## src/rtl/clause_fetch_if.sv

```systemverilog
// clause_fetch_if: clause-memory read port plus the clause valid/ready stream.
interface clause_fetch_if #(
  parameter int DATA_W = 32,
  parameter int ADDR_W = 4
);
  logic [ADDR_W-1:0] data_mem_address;
  logic              data_mem_en;
  logic              data_mem_write;
  logic [DATA_W-1:0] data_mem_in;
  logic [DATA_W-1:0] data_mem_out;
  logic [DATA_W-1:0] clause_data;
  logic [ADDR_W-1:0] clause_idx;
  logic              clause_last;
  logic              clause_valid;
  logic              clause_ready;
  modport master (
    output data_mem_address, data_mem_en, data_mem_write, data_mem_in,
    output clause_data, clause_idx, clause_last, clause_valid,
    input  data_mem_out, clause_ready
  );
  modport slave (
    input  data_mem_address, data_mem_en, data_mem_write, data_mem_in,
    input  clause_data, clause_idx, clause_last, clause_valid,
    output data_mem_out, clause_ready
  );
endinterface

```

## src/rtl/clause_fetch.sv

```systemverilog
// clause_fetch: scans clause memory 0..DEPTH-1 and streams words out; CLAUSE_FETCH_SKIP_EMPTY_EN drops all-zero slots.
`ifndef INITIAL_DATA_SIZE
`define INITIAL_DATA_SIZE 32
`endif
`ifndef CLAUSE_NUM
`define CLAUSE_NUM 16
`endif
`ifndef CLAUSE_NUM_LOG
`define CLAUSE_NUM_LOG 4
`endif
module clause_fetch #(
  parameter int DATA_W = `INITIAL_DATA_SIZE,
  parameter int DEPTH  = `CLAUSE_NUM,
  parameter int ADDR_W = `CLAUSE_NUM_LOG
) (
  input  logic           clk,
  input  logic           rst,
  input  logic           start,
  input  logic           abort,
  clause_fetch_if.master bus,
  output logic           busy,
  output logic           done
);
  typedef enum logic {IDLE, SCAN} state_t;
  localparam logic [ADDR_W-1:0] last_idx = ADDR_W'(DEPTH - 1);
  state_t state_q, state_d;
  logic [ADDR_W-1:0] next_addr_q, next_addr_d, addr_q, addr_d, i0_q, i0_d, i1_q, i1_d;
  logic [DATA_W-1:0] d0_q, d0_d, d1_q, d1_d;
  logic [1:0] cnt_q, cnt_d, fill;
  logic all_issued_q, all_issued_d, inflight_q, done_q, done_d;
  logic scan, valid, issue, pop, push, keep, start_scan;

  always_ff @(posedge clk) state_q <= rst ? IDLE : state_d;

  always_comb state_d = state_q == IDLE ? (start && !abort ? SCAN : IDLE)
                                        : (abort || done_q ? IDLE : SCAN);

  always_comb begin
    scan = state_q == SCAN;
    valid = cnt_q != 2'd0;
    pop = valid && bus.clause_ready;
    // a new read may only go out if its word is guaranteed a FIFO slot on capture
    issue = scan && !abort && !all_issued_q &&
            ({1'b0, cnt_q} + {2'b0, inflight_q} < 3'd2 + {2'b0, pop});
    bus.data_mem_en = issue;
    bus.data_mem_address = issue ? next_addr_q : addr_q;
    bus.data_mem_write = 1'b0;
    bus.data_mem_in = '0;
    bus.clause_valid = valid;
    bus.clause_data = d0_q;
    bus.clause_idx = i0_q;
    bus.clause_last = valid && i0_q == last_idx;
    busy = scan;
    done = done_q;
  end

  always_comb begin
`ifdef CLAUSE_FETCH_SKIP_EMPTY_EN
    keep = bus.data_mem_out != '0;
`else
    keep = 1'b1;
`endif
    push = scan && !abort && inflight_q && keep;
    fill = cnt_q - {1'b0, pop};
    d0_d = pop ? d1_q : d0_q;
    i0_d = pop ? i1_q : i0_q;
    d1_d = d1_q;
    i1_d = i1_q;
    if (push && fill == 2'd0) begin
      d0_d = bus.data_mem_out;
      i0_d = addr_q;
    end
    if (push && fill != 2'd0) begin
      d1_d = bus.data_mem_out;
      i1_d = addr_q;
    end
    cnt_d = scan && abort ? 2'd0 : fill + {1'b0, push};
    start_scan = state_q == IDLE && start && !abort;
    next_addr_d = start_scan ? '0 : (issue && next_addr_q != last_idx ? next_addr_q + 1'b1 : next_addr_q);
    all_issued_d = start_scan ? 1'b0 : all_issued_q || (issue && next_addr_q == last_idx);
    addr_d = bus.data_mem_address;
    done_d = scan && !abort && !done_q && all_issued_q && !inflight_q && fill == 2'd0;
  end

  always_ff @(posedge clk) begin
    if (rst) begin
      next_addr_q  <= '0;
      addr_q       <= '0;
      all_issued_q <= 1'b0;
      inflight_q   <= 1'b0;
      cnt_q        <= 2'd0;
      d0_q         <= '0;
      d1_q         <= '0;
      i0_q         <= '0;
      i1_q         <= '0;
      done_q       <= 1'b0;
    end else begin
      next_addr_q  <= next_addr_d;
      addr_q       <= addr_d;
      all_issued_q <= all_issued_d;
      inflight_q   <= issue;
      cnt_q        <= cnt_d;
      d0_q         <= d0_d;
      d1_q         <= d1_d;
      i0_q         <= i0_d;
      i1_q         <= i1_d;
      done_q       <= done_d;
    end
  end
endmodule
```

## src/flat_wrapper.sv

```systemverilog
// flat-port wrapper written by rule: the top's interface ports become plain ports
module clause_fetch_flat 
#(
  parameter int DATA_W = `INITIAL_DATA_SIZE,
  parameter int DEPTH  = `CLAUSE_NUM,
  parameter int ADDR_W = `CLAUSE_NUM_LOG
)
  (clk, rst, start, abort, busy, done, bus_data_mem_address, bus_data_mem_en, bus_data_mem_write, bus_data_mem_in, bus_clause_data, bus_clause_idx, bus_clause_last, bus_clause_valid, bus_data_mem_out, bus_clause_ready);
  clause_fetch_if #(.DATA_W(DATA_W), .ADDR_W(ADDR_W)) bus_i ();
  input  logic clk;
  input  logic rst;
  input  logic start;
  input  logic abort;
  output logic busy;
  output logic done;
  output wire logic [$bits(bus_i.data_mem_address)-1:0] bus_data_mem_address;
  output wire logic [$bits(bus_i.data_mem_en)-1:0] bus_data_mem_en;
  output wire logic [$bits(bus_i.data_mem_write)-1:0] bus_data_mem_write;
  output wire logic [$bits(bus_i.data_mem_in)-1:0] bus_data_mem_in;
  output wire logic [$bits(bus_i.clause_data)-1:0] bus_clause_data;
  output wire logic [$bits(bus_i.clause_idx)-1:0] bus_clause_idx;
  output wire logic [$bits(bus_i.clause_last)-1:0] bus_clause_last;
  output wire logic [$bits(bus_i.clause_valid)-1:0] bus_clause_valid;
  input wire logic [$bits(bus_i.data_mem_out)-1:0] bus_data_mem_out;
  input wire logic [$bits(bus_i.clause_ready)-1:0] bus_clause_ready;
  assign bus_data_mem_address = bus_i.data_mem_address;
  assign bus_data_mem_en = bus_i.data_mem_en;
  assign bus_data_mem_write = bus_i.data_mem_write;
  assign bus_data_mem_in = bus_i.data_mem_in;
  assign bus_clause_data = bus_i.clause_data;
  assign bus_clause_idx = bus_i.clause_idx;
  assign bus_clause_last = bus_i.clause_last;
  assign bus_clause_valid = bus_i.clause_valid;
  assign bus_i.data_mem_out = bus_data_mem_out;
  assign bus_i.clause_ready = bus_clause_ready;
  clause_fetch #(.DATA_W(DATA_W), .DEPTH(DEPTH), .ADDR_W(ADDR_W)) u_core (.clk(clk), .rst(rst), .start(start), .abort(abort), .bus(bus_i), .busy(busy), .done(done));
endmodule
```

## config.mk

```make
export PLATFORM = ihp-sg13g2
export DESIGN_NAME = clause_fetch_flat
export DESIGN_NICKNAME = d
export VERILOG_FILES = /design/src/rtl/clause_fetch_if.sv /design/src/rtl/clause_fetch.sv /design/src/flat_wrapper.sv
export SDC_FILE = /design/constraint.sdc
export NUM_CORES = 1
export LEC_CHECK = 0
export BUFFER_PORTS_ARGS = -buffer_cell sg13g2_buf_2
export CORE_MARGIN = 20
export CORE_UTILIZATION = 49
export CTS_CLUSTER_SIZE = 5
export DETAILED_ROUTE_END_ITERATION = 10
export GPL_TIMING_DRIVEN = 0
export PLACE_DENSITY = 0.78
export SLEW_MARGIN = 20
export SYNTH_ARGS = -nofsm -noshare
export SYNTH_HDL_FRONTEND = slang
export SYNTH_SLANG_ARGS = --single-unit
```

## constraint.sdc

```tcl
create_clock -name clk -period 0.9 [get_ports clk]
set_input_delay 0.135 -clock clk [delete_from_list [all_inputs] [get_ports clk]]
set_output_delay 0.135 -clock clk [all_outputs]
set_load 0.01 [all_outputs]
```

## ihp-sg13g2_excerpts/config.mk

```make
# Excerpt of ihp-sg13g2/config.mk
# A value set with ?= is a default, which the design's own settings replace.
export DONT_USE_CELLS += \
sg13g2_lgcp_1 \
sg13g2_sighold \
sg13g2_slgcp_1 \
sg13g2_dfrbp_2
export CORE_MARGIN ?= 17.5
export PLACE_DENSITY ?= 0.65
export MIN_ROUTING_LAYER    ?= Metal2
export MAX_ROUTING_LAYER    ?= Metal5
```

## ihp-sg13g2_excerpts/tech.lef

```lef
# Excerpt of ihp-sg13g2/lef/sg13g2_tech.lef
LAYER Metal2
  TYPE ROUTING ;
  DIRECTION VERTICAL ;
  PITCH 0.48 ;
  WIDTH 0.20 ;
END Metal2
LAYER Metal3
  TYPE ROUTING ;
  DIRECTION HORIZONTAL ;
  PITCH 0.42 ;
  WIDTH 0.20 ;
END Metal3
LAYER Metal4
  TYPE ROUTING ;
  DIRECTION VERTICAL ;
  PITCH 0.48 ;
  WIDTH 0.20 ;
END Metal4
LAYER Metal5
  TYPE ROUTING ;
  DIRECTION HORIZONTAL ;
  PITCH 0.42 ;
  WIDTH 0.20 ;
END Metal5
# Excerpt of ihp-sg13g2/lef/sg13g2_stdcell.lef
SITE CoreSite
  CLASS CORE ;
  SIZE 0.48 BY 3.78 ;
END CoreSite
```

## ihp-sg13g2_excerpts/setRC.tcl

```tcl
# Excerpt of ihp-sg13g2/setRC.tcl
# Resistance in kohm and capacitance in pF, per um of wire. Final timing uses extracted values instead.
set_layer_rc -layer Metal2 -resistance 2.53519E-03 -capacitance 1.69121E-04
set_layer_rc -layer Metal3 -resistance 1.54329E-03 -capacitance 1.82832E-04
set_layer_rc -layer Metal4 -resistance 6.31424E-04 -capacitance 1.66454E-04
set_layer_rc -layer Metal5 -resistance 6.84051E-04 -capacitance 8.57431E-05
set_wire_rc -signal -resistance 2.07259E-03 -capacitance 1.73072E-04
set_wire_rc -clock -resistance 2.48603E-03 -capacitance 1.44812E-04
```

## ihp-sg13g2_excerpts/cells.lib

```liberty
/* An excerpt, not the whole library; the values are those that the flow read. Cells: for some kinds
   of gate, the type with the most total area after synthesis of run 1. It also covers part of the
   worst setup path after layout of run 1. Delay tables are given for some arcs of that path, cut to
   the rows and columns near its slews and loads. Of an arc's conditions, only those that set its
   delay on the path are kept. Other cells, attributes and tables are omitted. */
/* ihp-sg13g2/lib/sg13g2_stdcell_typ_1p20V_25C.lib */
library (sg13g2_stdcell_typ_1p20V_25C) {
  delay_model : table_lookup;
  capacitive_load_unit (1,pf);
  leakage_power_unit : "1pW";
  time_unit : "1ns";
  voltage_unit : "1V";
  nom_temperature : 25;
  nom_voltage : 1.2;
  operating_conditions (sg13g2_stdcell_typ_1p20V_25C) {
    process : 1;
    temperature : 25;
    voltage : 1.2;
  }
  lu_table_template (TIMING_DELAY_7x7ds1) {
    variable_1 : input_net_transition;
    variable_2 : total_output_net_capacitance;
  }
  cell (sg13g2_a21o_1) {
    area : 12.7008;
    pin (X) {
      direction : "output";
      function : "((A1*A2)+B1)";
      timing () {
        related_pin : "A2";
        timing_sense : positive_unate;
        timing_type : combinational;
        when : "!B1";
        cell_fall (TIMING_DELAY_7x7ds1) {
          index_1 ("0.0186, 0.0966");
          index_2 ("0.001, 0.0234");
          values ( \
            "0.100553, 0.165033", \
            "0.131804, 0.196942" \
          );
        }
      }
    }
    pin (A1) {
      direction : "input";
      capacitance : 0.00271758;
    }
    pin (A2) {
      direction : "input";
      capacitance : 0.00280734;
    }
    pin (B1) {
      direction : "input";
      capacitance : 0.00263163;
    }
  }
  cell (sg13g2_buf_8) {
    area : 23.5872;
    pin (X) {
      direction : "output";
      function : "A";
      timing () {
        related_pin : "A";
        timing_sense : positive_unate;
        timing_type : combinational;
        cell_fall (TIMING_DELAY_7x7ds1) {
          index_1 ("0.0186, 0.0966, 0.174");
          index_2 ("0.001, 0.1872");
          values ( \
            "0.0630408, 0.128584", \
            "0.100198, 0.166951", \
            "0.124937, 0.193854" \
          );
        }
      }
    }
    pin (A) {
      direction : "input";
      capacitance : 0.00856578;
    }
  }
  cell (sg13g2_dfrbpq_1) {
    area : 48.9888;
    cell_leakage_power : 510.516;
    pin (Q) {
      direction : "output";
      function : "IQ";
    }
    pin (CLK) {
      direction : "input";
      capacitance : 0.00276968;
    }
    pin (D) {
      direction : "input";
      capacitance : 0.00141962;
    }
    pin (RESET_B) {
      direction : "input";
      capacitance : 0.00508666;
    }
    ff (IQ,IQN) {
      clear : "RESET_B'";
      clocked_on : "CLK";
      next_state : "D";
    }
  }
  cell (sg13g2_dfrbpq_2) {
    area : 50.8032;
    pin (Q) {
      direction : "output";
      function : "IQ";
      timing () {
        related_pin : "CLK";
        timing_sense : non_unate;
        timing_type : rising_edge;
        cell_fall (TIMING_DELAY_7x7ds1) {
          index_1 ("0.0186, 0.0966");
          index_2 ("0.001, 0.0468, 0.078");
          values ( \
            "0.166796, 0.229169, 0.264228", \
            "0.204373, 0.266674, 0.301771" \
          );
        }
      }
    }
    pin (CLK) {
      direction : "input";
      capacitance : 0.00277906;
    }
    pin (D) {
      direction : "input";
      capacitance : 0.00142328;
    }
    pin (RESET_B) {
      direction : "input";
      capacitance : 0.00513072;
    }
    ff (IQ,IQN) {
      clear : "RESET_B'";
      clocked_on : "CLK";
      next_state : "D";
    }
  }
  cell (sg13g2_inv_4) {
    area : 10.8864;
    pin (Y) {
      direction : "output";
      function : "!(A)";
      timing () {
        related_pin : "A";
        timing_sense : negative_unate;
        timing_type : combinational;
        cell_rise (TIMING_DELAY_7x7ds1) {
          index_1 ("0.0186, 0.0966");
          index_2 ("0.001, 0.0936");
          values ( \
            "0.01671, 0.0844096", \
            "0.031066, 0.126824" \
          );
        }
      }
    }
    pin (A) {
      direction : "input";
      capacitance : 0.0112211;
    }
  }
  cell (sg13g2_mux2_1) {
    area : 18.144;
    cell_leakage_power : 246.339;
    pin (X) {
      direction : "output";
      function : "(!S*A0)+(S*A1)";
    }
    pin (A0) {
      direction : "input";
      capacitance : 0.00278055;
    }
    pin (A1) {
      direction : "input";
      capacitance : 0.00288461;
    }
    pin (S) {
      direction : "input";
      capacitance : 0.00505031;
    }
  }
  cell (sg13g2_nand2_1) {
    area : 7.2576;
    cell_leakage_power : 81.2456;
    pin (Y) {
      direction : "output";
      function : "!(A*B)";
    }
    pin (A) {
      direction : "input";
      capacitance : 0.00288593;
    }
    pin (B) {
      direction : "input";
      capacitance : 0.00297812;
    }
  }
  cell (sg13g2_nor2_1) {
    area : 7.2576;
    cell_leakage_power : 82.9235;
    pin (Y) {
      direction : "output";
      function : "!(A+B)";
    }
    pin (A) {
      direction : "input";
      capacitance : 0.00304068;
    }
    pin (B) {
      direction : "input";
      capacitance : 0.00291906;
    }
  }
  cell (sg13g2_nor2b_1) {
    area : 9.072;
    pin (Y) {
      direction : "output";
      function : "!(A+!B_N)";
      timing () {
        related_pin : "A";
        timing_sense : negative_unate;
        timing_type : combinational;
        cell_rise (TIMING_DELAY_7x7ds1) {
          index_1 ("0.0186, 0.0966");
          index_2 ("0.001, 0.0234");
          values ( \
            "0.035322, 0.168088", \
            "0.0582541, 0.20336" \
          );
        }
      }
    }
    pin (A) {
      direction : "input";
      capacitance : 0.00292348;
    }
    pin (B_N) {
      direction : "input";
      capacitance : 0.00226593;
    }
  }
  cell (sg13g2_o21ai_1) {
    area : 9.072;
    pin (Y) {
      direction : "output";
      function : "!((A1+A2)*B1)";
      timing () {
        related_pin : "A1";
        timing_sense : negative_unate;
        timing_type : combinational;
        cell_fall (TIMING_DELAY_7x7ds1) {
          index_1 ("0.0966, 0.174, 0.3294");
          index_2 ("0.001, 0.0234");
          values ( \
            "0.0732122, 0.176555", \
            "0.089886, 0.206298", \
            "0.11147, 0.254549" \
          );
        }
      }
    }
    pin (A1) {
      direction : "input";
      capacitance : 0.00337155;
    }
    pin (A2) {
      direction : "input";
      capacitance : 0.0033406;
    }
    pin (B1) {
      direction : "input";
      capacitance : 0.00320963;
    }
  }
}
```

# Use of the excerpt's cells after synthesis of run 1
[synth_cells_by_type]
columns = ["lib_cell", "count", "area_um2"]
rows = [
  ["dfrbpq_1", 86, 4213.0],
  ["mux2_1", 40, 725.8],
  ["nor2_1", 80, 580.6],
  ["nand2_1", 75, 544.3],
  ["buf_8", 14, 330.2],
  ["nor2b_1", 7, 63.5],
  ["a21o_1", 3, 38.1],
  ["o21ai_1", 3, 27.2],
  ["inv_4", 1, 10.9],
  ["types not in the excerpt (20)", 161, 1451.5],
  ["total", 470, 7985.2],
]

# Worst setup path after layout of run 1, arc by arc
# Extracted parasitics: loads include the wires, and delays are computed at the effective capacitance, not at the whole load.
[layout_path_start]
kind = "flip-flop to output port"
launch_clk_at_ns = 0.3376
[layout_arcs]
columns = ["lib_cell", "pins", "edge_in_out", "wire_delay_in_ns", "in_slew_ns", "output_load_pF", "arc_delay_ns"]
rows = [
  ["dfrbpq_2", "CLK->Q", "rise->fall", 0.0000, 0.0358, 0.0131, 0.1915],
  ["nor2b_1", "A->Y", "fall->rise", 0.0002, 0.0333, 0.0107, 0.0983],
  ["o21ai_1", "A1->Y", "rise->fall", 0.0001, 0.1049, 0.0078, 0.1069],
  ["a21o_1", "A2->X", "fall->fall", 0.0000, 0.0701, 0.0110, 0.1500],
  ["buf_8", "A->X", "fall->fall", 0.0001, 0.0497, 0.0299, 0.0880],
  ["buf_1", "A->X", "fall->fall", 0.0003, 0.0270, 0.0093, 0.0767],
  ["buf_8", "A->X", "fall->fall", 0.0001, 0.0377, 0.0185, 0.0783],
  ["inv_4", "A->Y", "fall->rise", 0.0002, 0.0229, 0.0225, 0.0334],
  ["buf_8", "A->X", "rise->rise", 0.0004, 0.0301, 0.0124, 0.0659],
]
[layout_capture]
arrival_time_ns = 1.2281
t_required_ns = 0.7650
slack_ns = -0.4631

==> impl_metrics.json, run 1 <==
{
  "ys_warn_count": 1,
  "critPathKind": "reg -> out",
  "hold_viol_final": 0,
  "drv_fanout": 1,
  "area_growth_syn_to_layout_pct": 49.9,
  "fin_area_mm2": 0.0120,
  "fin_worst_skew_ns": 0.00538,
  "vdd_drop_max_v": 0.0119,
  "layout_common_cells": "tiehi (86), buf_2 (82), dfrbpq_1 (82)",
  "cts-root-buf": "buf_4",
  "grtUsageTotal_pct": 8.75,
  "design.core.area_mm2": 0.0159,
  "r2r_cells": 12,
  "dr.first_iter.drc_count": 131,
  "period_minus_slack_ns": 1.36,
  "place_area_mm2": 0.0101,
  "dpl.hpwl_um": 13200,
  "hold_depth": 3,
  "max_slew_margin_pct": 90.4,
  "ys_seq_area_share_pct": 52.8,
  "yosys.area_share.simple_pct": 22.0,
  "num-nets-final": 810,
  "cp_max_fo": 6,
  "antenna_found_initial": 0,
  "antenna_cells": 0,
  "yosys_register_bits": 86,
  "die_h_um": 168,
  "r2r_slack_ns": -0.44,
  "fin_total_pwr_w": 0.00805,
  "final_util_pct": 75.4,
  "first_pass_iters": 4,
  "max-clock-path-buffers": 2,
  "slew_viol_final": 0,
  "clock_sinks": 86,
  "ant_nets": 0,
  "h-tree-depth": 4,
  "status": "complete, but fails checks",
  "worst_hold_slack_ns": 0.0153,
  "netlist_area_mm2": 0.00799,
  "placed_cells": 696,
  "worstSkewPairLatency_ns": 0.34,
  "overflow": 0,
  "drive_above_1_share_pct": 28.4,
  "arrival_ns": 1.23,
  "p_per_area_mw_per_mm2": 673,
  "cpPeakStageDelay_ns": 0.19,
  "viasPerCell": 4.98,
  "synth_compound_area_share_pct": 5.70,
  "muxShareOfSynthArea_pct": 9.09,
  "setup_viol": 90,
  "tightest_slew_ns": 0.240,
  "worstSetupStartpointType": "flip-flop",
  "rsz0062_at_grt": "yes",
  "portBuffers": 80,
  "synthCells": 470,
  "hp-class": "in -> reg",
  "holdPathEnd": "u_core.busy",
  "routed_wl_um": 18100,
  "max_freq_mhz": 734,
  "avgRoutedWirePerCell_um": 23.1,
  "final_common_cell": "tiehi",
  "maxCapViolCount": 0,
  "num_rows": 33,
  "drc": 0,
  "synth-xor-area-share_pct": 0.182,
  "globalplace.congestion": 0.542,
  "violations": "fanout limit, setup timing",
  "cp_slowest_cell": "dfrbpq_2",
  "crit_required_ns": 0.76,
  "vias": 3914,
  "die_area_mm2": 0.0281,
  "tap_cells": 0,
  "grt_pass1_wl_um": 27700,
  "fillers": 657,
  "tritoncts": "built",
  "stdcell_count": 786,
  "synth_cell_types": 29,
  "worstHoldStart": "start",
  "period_share_pct": 151,
  "worstSetupEndpointType": "primary output",
  "start_util_pct": 50.3,
  "ios": 115,
  "syn_area_per_cell_um2": 17.0,
  "layout_setup_ws_ns": -0.463,
  "cp_common_cell": "buf_8",
  "clk_pin_slew_ns": 0.04,
  "crit_path_cell_trace": "nor2b_1 -> o21ai_1 -> a21o_1 -> buf_8 -> buf_1 -> buf_8 -> inv_4 -> buf_8",
  "die_w_um": 168,
  "grt_start_max_net_pins": 17,
  "synth_comb_area_leader": "simple AND/OR/NAND/NOR gates",
  "p_leak_nw": 349,
  "reg2reg_from": "u_core.cnt_q[0]",
  "r2r_end": "u_core.bus.clause_data[31]",
  "cts_buffers": 17,
  "first_global_vias": 4019
}
[power by group]
group / switching (W) / internal (W)
Clock: 0.00104 / 0.00144
Combinational: 0.000212 / 0.000186
Sequential: 0.00000424 / 0.00518
Total: 0.00125 / 0.00680
[cell usage after synthesis]
| cell | n | area share [%] |
|---|---|---|
| nor2_1 | 80 | 7.3 |
| a21oi_1 | 43 | 4.9 |
| dfrbpq_1 | 86 | 53 |
| nand3_1 | 1 | 0.11 |
| or2_1 | 4 | 0.45 |
| a21o_1 | 3 | 0.48 |
| nor4_1 | 2 | 0.27 |
| buf_1 | 42 | 3.8 |
| and2_1 | 1 | 0.11 |
| or3_1 | 1 | 0.16 |
| nor3_1 | 40 | 4.5 |
| xnor2_1 | 1 | 0.18 |
| buf_4 | 9 | 1.6 |
| nor2b_1 | 7 | 0.80 |
| o21ai_1 | 3 | 0.34 |
| and3_1 | 2 | 0.32 |
| inv_4 | 1 | 0.14 |
| tielo | 1 | 0.091 |
| inv_1 | 5 | 0.34 |
| nand4_1 | 2 | 0.27 |
| mux2_1 | 40 | 9.1 |
| nor2b_2 | 1 | 0.16 |
| nand2b_1 | 2 | 0.23 |
| tiehi | 1 | 0.091 |
| nand2_1 | 75 | 6.8 |
| nand2b_2 | 1 | 0.18 |
| nor2_2 | 1 | 0.14 |
| buf_8 | 14 | 4.1 |
| and4_1 | 1 | 0.18 |
[cell families after synthesis]
logic type,count (synthesis)
other cells,2
compound gates,49
simple gates,221
buf+inv,71
xor+xnor,1
mux,40
flops,86
[layer usage]
metal,global-route usage (%),wire (µm),vias up
Metal4,0,418,12
Metal5,0,54,-
Metal1,-,-,2090
Metal3,12.7,7170,107
Metal2,23.7,10500,1705
[sequential cells by signal, indices dropped and copies added (netlist names)]
name	count
u_core.inflight_q	1
u_core.done	1
u_core.addr_q	4
u_core.i1_q	4
u_core.busy	1
u_core.bus.clause_data	32
u_core.cnt_q	2
u_core.bus.clause_idx	4
u_core.d1_q	32
u_core.all_issued_q	1
u_core.next_addr_q	4
[worst max-delay path by stage]
| stage | to | slack [ns] | startpoint |
|---|---|---|---|
| 6_report | bus_data_mem_en | -0.46 | u_core.cnt_q[0] |
| 5_1_grt | bus_data_mem_en | -0.54 | u_core.cnt_q[0] |
| 4_1_cts | bus_data_mem_address[2] | -0.51 | u_core.cnt_q[0] |
| 3_5_place_dp | u_core.bus.clause_data[14] | -0.80 | abort |
| 3_3_place_gp | u_core.d1_q[23] | -0.19 | abort |
| 2_1_floorplan | u_core.addr_q[0] | -0.14 | u_core.cnt_q[0] |
[final cells by class]
type	count	area [µm²]	area share, %
Multi-Input combinational cell	311	3260	27.2
Tie cell	119	864	7.21
Buffer	64	884	7.38
Sequential cell	86	4220	35.3
Timing Repair Buffer	168	2230	18.6
Inverter	6	38.1	0.318
Clock buffer	22	428	3.58
Clock inverter	10	54.4	0.455
[through the flow]
stage,setup TNS (ns),setup slack [ns]
floorplan,-5.68,-0.136
global placement,-13.18,-0.193
detailed placement,-49.44,-0.803
CTS,-28.20,-0.508
global route,-33.99,-0.539
finish,-28.52,-0.463
[worst max-delay path, delay by kind of cell, from the launching register on]
| family | cells | cell delay (ns) |
|---|---|---|
| simple gates | 1 | 0.10 |
| buf+inv | 5 | 0.35 |
| compound gates | 2 | 0.26 |
| flops | 1 | 0.19 |
[what timing repair did]
action	4_1_cts	5_1_grt
setup endpoints to repair	89	91
gates resized for setup	88	19
hold endpoints to repair	65	0
setup buffers	24	5
pin swaps	10	6
hold buffers	33	0
No activity file was read; power rests on OpenSTA's default activity.
==> inputs of run 2 (changes only) <==
- CORE_UTILIZATION: 49 -> 54
- CTS_CLUSTER_SIZE: 5 -> unset
- PLACE_DENSITY: 0.78 -> 0.81
- TNS_END_PERCENT: unset -> 50
- clock period: 0.9 -> 1.42 ns (I/O delays scaled with it)
==> impl_metrics.json, run 2 (synthesis results as in run 1) <==
{
  "ant_nets": 0,
  "hp-class": "in -> reg",
  "p_per_area_mw_per_mm2": 474,
  "maxCapViolCount": 0,
  "dpl.hpwl_um": 12700,
  "tap_cells": 0,
  "crit_path_cell_trace": "nor2b_2 -> or2_1 -> a21o_1 -> buf_8 -> mux2_1 -> buf_2",
  "antenna_cells": 0,
  "globalplace.congestion": 0.525,
  "drt-metal2-wl_um": 9260,
  "r2r_cells": 15,
  "rsz0062_at_grt": "yes",
  "drive_above_1_share_pct": 20.4,
  "clock_sinks": 86,
  "routed_wl_um": 16300,
  "top_layer_used": "Metal4",
  "num_rows": 31,
  "ff_latch_area_mm2": 0.00422,
  "cpPeakStageDelay_ns": 0.20,
  "period_share_pct": 101,
  "die_area_mm2": 0.0261,
  "violations": "fanout limit, setup timing",
  "r2r_end": "u_core.all_issued_q",
  "drv_fanout": 1,
  "avgRoutedWirePerCell_um": 21.9,
  "grtUsageTotal_pct": 8.65,
  "vdd_drop_max_v": 0.00608,
  "antenna_found_initial": 0,
  "fin_total_pwr_w": 0.00498,
  "max_slew_margin_pct": 91.8,
  "layout_setup_ws_ns": -0.0144,
  "p_leak_nw": 297,
  "fillers": 656,
  "num-nets-final": 774,
  "critPathKind": "reg -> out",
  "portBuffers": 80,
  "cts-root-buf": "buf_4",
  "tritoncts": "built",
  "max-clock-path-buffers": 2,
  "dr.first_iter.drc_count": 178,
  "wl_metal4_um": 409,
  "multi_input_area_mm2": 0.00297,
  "routed-wl-metal3_um": 6670,
  "final_common_cell": "buf_2",
  "arrival_ns": 1.22,
  "viasPerCell": 4.92,
  "slew_viol_final": 0,
  "die_w_um": 162,
  "first_pass_iters": 4,
  "die_h_um": 162,
  "crit_required_ns": 1.21,
  "cts_buffers": 17,
  "max_freq_mhz": 697,
  "pre_cts_ws_ns": -0.208,
  "status": "complete, but fails checks",
  "period_minus_slack_ns": 1.43,
  "critPathCapture": "bus_data_mem_address[0]",
  "worstSetupEndpointType": "primary output",
  "worstSetupStartpointType": "flip-flop",
  "worstSkewPairLatency_ns": 0.34,
  "h-tree-depth": 4,
  "cp-startpoint": "u_core.cnt_q[0]",
  "drc": 0,
  "cp_slowest_cell": "dfrbpq_2",
  "hold_depth": 3,
  "design.core.area_mm2": 0.0142,
  "ios": 115,
  "first_global_vias": 3830,
  "setup_viol": 4,
  "layout_common_cells": "buf_2 (90), tiehi (86), dfrbpq_1 (83)",
  "worst_hold_slack_ns": 0.0525,
  "overflow": 0,
  "vias": 3668,
  "clk_pin_slew_ns": 0.04,
  "area_growth_syn_to_layout_pct": 31.6,
  "reg2reg_from": "u_core.cnt_q[0]",
  "fin_worst_skew_ns": 0.00645,
  "grt_pass1_wl_um": 25700,
  "hold_viol_final": 0,
  "r2r_slack_ns": 0.05,
  "cp_max_fo": 6,
  "start_util_pct": 56.1,
  "grt_start_max_net_pins": 17,
  "tightest_slew_ns": 0.205
}
-- run 2: area by class of cell --
cell class                      count  share of cell area (%)
Sequential cell                    86                    40.1
Multi-Input combinational cell    311                    28.3
Timing Repair Buffer              132                    11.7
Tie cell                          119                    8.22
Buffer                             64                    7.06
Clock buffer                       17                    3.73
Clock inverter                     10                   0.518
Inverter                            6                   0.380
-- run 2: critical path: cells and delay by family (launching register included) --
family | cells | cell delay, ns
AO/OA/AOI/OAI | 1 | 0.13
AND/OR/NAND/NOR | 2 | 0.21
flip-flops | 1 | 0.20
multiplexers | 1 | 0.17
buffers and inverters | 2 | 0.18
-- run 2: worst min path at each step --
stage / slack, ns / start / to
after floorplan: 0.24 / u_core.inflight_q / u_core.done
after global placement: 0.26 / u_core.inflight_q / u_core.done
after detailed placement: 0.26 / u_core.inflight_q / u_core.done
after CTS: 0.04 / bus_data_mem_out[5] / u_core.d1_q[5]
after global routing: 0.03 / bus_data_mem_out[1] / u_core.d1_q[1]
final: 0.05 / bus_data_mem_out[17] / u_core.d1_q[17]
-- run 2: metal layers --
layer	track usage [%]	up-vias
Metal3	12.7	82
Metal2	23.1	1584
Metal4	0	0
Metal1	-	2002
Metal5	0	-
-- run 2: timing repair --
action	in CTS	in global routing
pin swaps	1	6
endpoints found under the setup margin	54	52
resized for setup	18	23
endpoints found under the hold margin	1	0
hold buffers	1	0
setup buffers	9	13
-- run 2: power by group --
part	switching [W]	internal (W)
logic	0.000114	0.0000648
registers	0.00000307	0.00328
clock network	0.000645	0.000871
-- run 2: through the flow --
step / TNS (ns) / instances / utilization [%] / area (µm²)
5_1_grt: -0.557 / 745 / 73.8 / 10500
4_1_cts: -0.315 / 733 / 72.6 / 10300
2_1_floorplan: 0 / 587 / - / 8830
3_3_place_gp: 0 / 667 / 67.2 / 9560
6_report: -0.0447 / 745 / 73.8 / 10500
3_5_place_dp: -8.92 / 696 / 68.7 / 9770
